$ cat src/rtl/load_store_unit.sv
// load_store_unit: turns RV32I byte/half/word loads and stores into word-wide memory accesses.
// Latency (accept edge to resp_valid): error 1, load 2, SW 2, SB/SH 3 (read-modify-write).
// Backpressure: req_ready only in IDLE; requests offered while busy are ignored and must be held.
// Ports: clk/rst (sync, active-high); req_* request from execute (valid/ready handshake);
//        resp_* one-cycle completion with extended load data and error flag;
//        mem_* word-indexed memory port, mem_q combinational from mem_addr.
module load_store_unit #(
   parameter int MEM_WORDS = 256
) (
   input  logic        clk,
   input  logic        rst,
   input  logic        req_valid,
   output logic        req_ready,
   input  logic        req_store,
   input  logic [2:0]  req_funct3,
   input  logic [31:0] req_addr,
   input  logic [31:0] req_wdata,
   output logic        resp_valid,
   output logic [31:0] resp_rdata,
   output logic        resp_err,
   output logic [31:0] mem_addr,
   output logic [31:0] mem_data,
   output logic        mem_we,
   input  logic [31:0] mem_q
);

   localparam logic [29:0] WORD_LIMIT = 30'(MEM_WORDS);

   typedef enum logic [1:0] {
      IDLE  = 2'd0,
      READ  = 2'd1,
      WRITE = 2'd2,
      RESP  = 2'd3
   } state_t;

   state_t      state;
   state_t      state_nxt;

   logic        lat_store;
   logic [2:0]  lat_f3;
   logic [31:0] lat_addr;
   logic [15:0] lat_wdata;   // only the sub-word part is needed after IDLE; SW data goes straight to mem_data_r
   logic [31:0] mem_data_r;

   logic        req_err;
   logic        req_is_sw;
   logic [7:0]  q_byte;
   logic [15:0] q_half;
   logic [31:0] load_val;
   logic [31:0] merged;

   // Classify the incoming request from the live request fields.
   always_comb begin
      req_err = 1'b0;
      case (req_funct3)
         3'b000:  req_err = 1'b0;
         3'b001:  req_err = req_addr[0];
         3'b010:  req_err = |req_addr[1:0];
         3'b100:  req_err = req_store;
         3'b101:  req_err = req_store | req_addr[0];
         default: req_err = 1'b1;
      endcase
      if (req_addr[31:2] >= WORD_LIMIT) begin
         req_err = 1'b1;
      end
   end

   assign req_is_sw = req_store && (req_funct3 == 3'b010);

   // Lane selection (little-endian) and extension of the read word.
   always_comb begin
      q_byte   = mem_q[8*lat_addr[1:0] +: 8];
      q_half   = lat_addr[1] ? mem_q[31:16] : mem_q[15:0];
      load_val = mem_q;
      case (lat_f3)
         3'b000:  load_val = {{24{q_byte[7]}}, q_byte};
         3'b100:  load_val = {24'h0, q_byte};
         3'b001:  load_val = {{16{q_half[15]}}, q_half};
         3'b101:  load_val = {16'h0, q_half};
         default: load_val = mem_q;
      endcase
   end

   // Sub-word store merge: the read word with the addressed lane replaced.
   always_comb begin
      merged = mem_q;
      if (lat_f3 == 3'b000) begin
         merged[8*lat_addr[1:0] +: 8] = lat_wdata[7:0];
      end else begin
         merged[16*lat_addr[1] +: 16] = lat_wdata;
      end
   end

   always_ff @(posedge clk) begin
      if (rst) begin
         state <= IDLE;
      end else begin
         state <= state_nxt;
      end
   end

   always_comb begin
      state_nxt = state;
      case (state)
         IDLE: begin
            if (req_valid) begin
               if (req_err) begin
                  state_nxt = RESP;
               end else if (req_is_sw) begin
                  state_nxt = WRITE;
               end else begin
                  state_nxt = READ;   // loads, and SB/SH which must read first
               end
            end
         end
         READ:    state_nxt = lat_store ? WRITE : RESP;
         WRITE:   state_nxt = RESP;
         RESP:    state_nxt = IDLE;
         default: state_nxt = IDLE;
      endcase
   end

   always_ff @(posedge clk) begin
      if (rst) begin
         lat_store  <= 1'b0;
         lat_f3     <= 3'b000;
         lat_addr   <= 32'h0;
         lat_wdata  <= 16'h0;
         mem_data_r <= 32'h0;
         resp_rdata <= 32'h0;
         resp_err   <= 1'b0;
      end else begin
         case (state)
            IDLE: begin
               if (req_valid) begin
                  lat_store  <= req_store;
                  lat_f3     <= req_funct3;
                  lat_addr   <= req_addr;
                  lat_wdata  <= req_wdata[15:0];
                  resp_rdata <= 32'h0;
                  resp_err   <= req_err;
                  if (!req_err && req_is_sw) begin
                     mem_data_r <= req_wdata;
                  end
               end
            end
            READ: begin
               if (lat_store) begin
                  mem_data_r <= merged;
               end else begin
                  resp_rdata <= load_val;
               end
            end
            default: ;
         endcase
      end
   end

   assign req_ready  = (state == IDLE);
   assign resp_valid = (state == RESP);
   // A reset landing on the WRITE cycle must not commit the write.
   assign mem_we     = (state == WRITE) && !rst;
   assign mem_addr   = ((state == READ) || (state == WRITE)) ? {2'b00, lat_addr[31:2]} : 32'h0;
   assign mem_data   = mem_data_r;

endmodule

$ cat config.mk
export PLATFORM = asap7
export DESIGN_NAME = load_store_unit
export DESIGN_NICKNAME = d
export VERILOG_FILES = /design/src/rtl/load_store_unit.sv
export SDC_FILE = /design/constraint.sdc
export NUM_CORES = 1
export LEC_CHECK = 0
export BUFFER_PORTS_ARGS = -buffer_cell BUFx2_ASAP7_75t_R
export CORE_AREA = 1 1 19.4 19.6
export CORNER = TC
export DETAILED_ROUTE_END_ITERATION = 12
export DIE_AREA = 0 0 20.4 20.6
export GPL_TIMING_DRIVEN = 0
export SLEW_MARGIN = 10
export SYNTH_ARGS = -nofsm -noshare
export SYNTH_HDL_FRONTEND = slang
export SYNTH_SLANG_ARGS = --single-unit
$ cat constraint.sdc
# times in ps, capacitances in fF
create_clock -name clk -period 360 [get_ports clk]
set_input_delay 72 -clock clk [delete_from_list [all_inputs] [get_ports clk]]
set_output_delay 72 -clock clk [all_outputs]
set_load 2 [all_outputs]
==> out/results.tsv <==
metric	value	unit
Post-CTS Hold Buffers	0	
Die Footprint	420	sq um
Synth Area per Inst	0.120	sq um
final hold viol count	0	
Syn Std Cell Area	99.7	sq um
wire per inst	2.57	um
CORE AREA	337	sq um
CTS Buffer Depth	2	
Clock transition at path regs	18	ps
antenna cells	0	
Crit. End Element	output port	
Initial DRT Pass Iterations	4	
post-synthesis cell count	829	
initial drt markers	236	
post-route cell area	125	sq um
Synth Warn #	1	
startpoint types	flip-flop	
post-DR vias/cell	7.28	
Final ANT Viol Nets	0	
Pleak	113	nW
gr usage total	0.0869	
sequential share of the synthesized area	0.348	
via count	8709	
Buffers on Ports	199	
Initial Util	0.296	
GP Congestion	0.576	
Skew-Pair Late Insertion Delay	89	ps
CTS H-tree lvls	4	
Cells after DPL	1165	
DP Area	118	sq um
Num CTS Buffers	17	
post-layout min period	352	ps
most frequent cells in the layout	262 x BUFx2, 119 x DFFHQNx1, 114 x OA211x2, 110 x INVx1, 98 x NAND2x1	
Die X-Extent	20.4	um
area delta synth->final	25.2	%
WP data required	288	ps
first-pass GRT wire length	4500	um
fin. max-slew vios	0	
worst-path maximum fanout	10	
run status	complete, no violations	
Slew headroom	0.689	
# IOs	203	
Slew @ Worst Pin	99.6	ps
Finished Layout Cells	1197	
Worst Hold Class	primary input to flip-flop	
post-CTS setup buffers	0	
net count reported at finish	1151	
Max Fclk	2840	MHz
count of different cell masters after synthesis	28	
period utilization	0.977	
fraction of layout cells with a size suffix above 1	0.467	
DRC Markers	0	
FF+latch count, synth	119	
RSZ-0062 raised after global routing	yes	
CTS root buf	BUFx4	
max-cap viol count	0	
Worst VDD drop	4.48	mV
PwrDens	10800	nW/um^2
post-DP HPWL	2430	um
critical path arrival	280	ps
die height	20.6	um
Final Worst Setup Slack	8.39	ps
post-cts resize count	4	
CTS sink count	119	
Layout Skew	9.06	ps
row count	68	
setup violators final	0	
overall power	0.00135	W
TritonCTS clock tree	built	
critical path class	flip-flop to output port	
worst slack, placed	-2.15	ps
commonest non-fill, non-tap cell in the layout	BUFx2	
number of global-route vias before repair	8023	
grt ovf	0	
largest net degree at the start of global routing	17	
Routed Wire Length	3070	um
-- per-stage QoR --
stage               TNS, ps  utilization  hold slack [ps]
detailed placement    -23.1        0.351             58.6
CTS                       0        0.370             15.9
global route          -11.6        0.370             12.0
floorplan                 0            -             56.4
global placement      -27.1        0.351             58.6
finish                    0        0.370             17.2
-- logic make-up after synthesis --
| logic type | after synthesis | share of synthesized area |
|---|---|---|
| AO/OA/AOI/OAI | 270 | 0.315 |
| XOR/XNOR | 1 | 0.00161 |
| buffers and inverters | 186 | 0.106 |
| flip-flops | 119 | 0.348 |
| other | 1 | 0.000439 |
| AND/OR/NAND/NOR | 252 | 0.229 |
-- state kept, by name (all words and copies together), names as in the netlist --
signal      count
resp_err        1
lat_addr       32
lat_f3          3
resp_rdata     32
state           2
lat_wdata      16
mem_data       32
lat_store       1
-- critical path, stage by stage, from the launching register on --
cell and delay, ps:
DFFHQNx1 50, BUFx3 28, XNOR2x2 46, BUFx4f 31, NOR2x1 15, BUFx2 23
-- path summary, 6_finish.rpt --
check / from / to / slack [ps] / cells past startpoint
worst max register to register: lat_addr[1] / resp_rdata[31] / 44 / 8
worst max-delay path: state[0] / mem_addr[22] / 8 / 5
worst min register to register: mem_data[14] / mem_data[14] / 58 / 1
worst min-delay path: req_wdata[13] / lat_wdata[13] / 17 / 2
-- power by group --
group          switching, W  leakage (nW)  internal, W  total [W]
registers         0.0000226          26.5     0.000442   0.000465
logic              0.000184          77.2     0.000169   0.000353
clock network      0.000178          9.47     0.000352   0.000530
-- per-layer routing --
metal  vias up  track usage  wire, um
M1        3325            -         -
M2        4693        0.197      1200
M3         569        0.160      1370
M4         122       0.0420       361
M5           0       0.0286       145
M6           0            0         0
M7           -            0         0
-- area by class of cell --
| type | instances | area, sq um |
|---|---|---|
| plain buffers | 74 | 5.89 |
| clock buffers | 27 | 5.95 |
| clock inverters | 5 | 0.423 |
| fillers | 1782 | 212 |
| inverters | 112 | 4.93 |
| multi-input cells | 523 | 54.4 |
| flip-flops and latches | 119 | 34.7 |
| well taps | 136 | 3.97 |
| tie cells | 2 | 0.0875 |
| repair buffers | 199 | 14.5 |
-- Yosys cell counts (all sizes together) --
master / count / area share
DFFHQN: 119 / 0.35
OA211: 114 / 0.13
INV: 112 / 0.049
NAND2: 99 / 0.087
BUF: 74 / 0.057
AO21: 51 / 0.045
NOR2: 40 / 0.036
AO221: 37 / 0.054
AND2: 32 / 0.028
OR3: 31 / 0.027
OR4: 31 / 0.032
OA21: 28 / 0.029
OAI21: 24 / 0.028
OR2: 9 / 0.0079
AND3: 8 / 0.0070
AOI211: 8 / 0.014
OAI22: 7 / 0.010
NOR3: 1 / 0.0029
OA22: 1 / 0.0015
OR5: 1 / 0.0012
TIELO: 1 / 0.00044
XNOR2: 1 / 0.0016
Power figures use the tool's default switching activity.
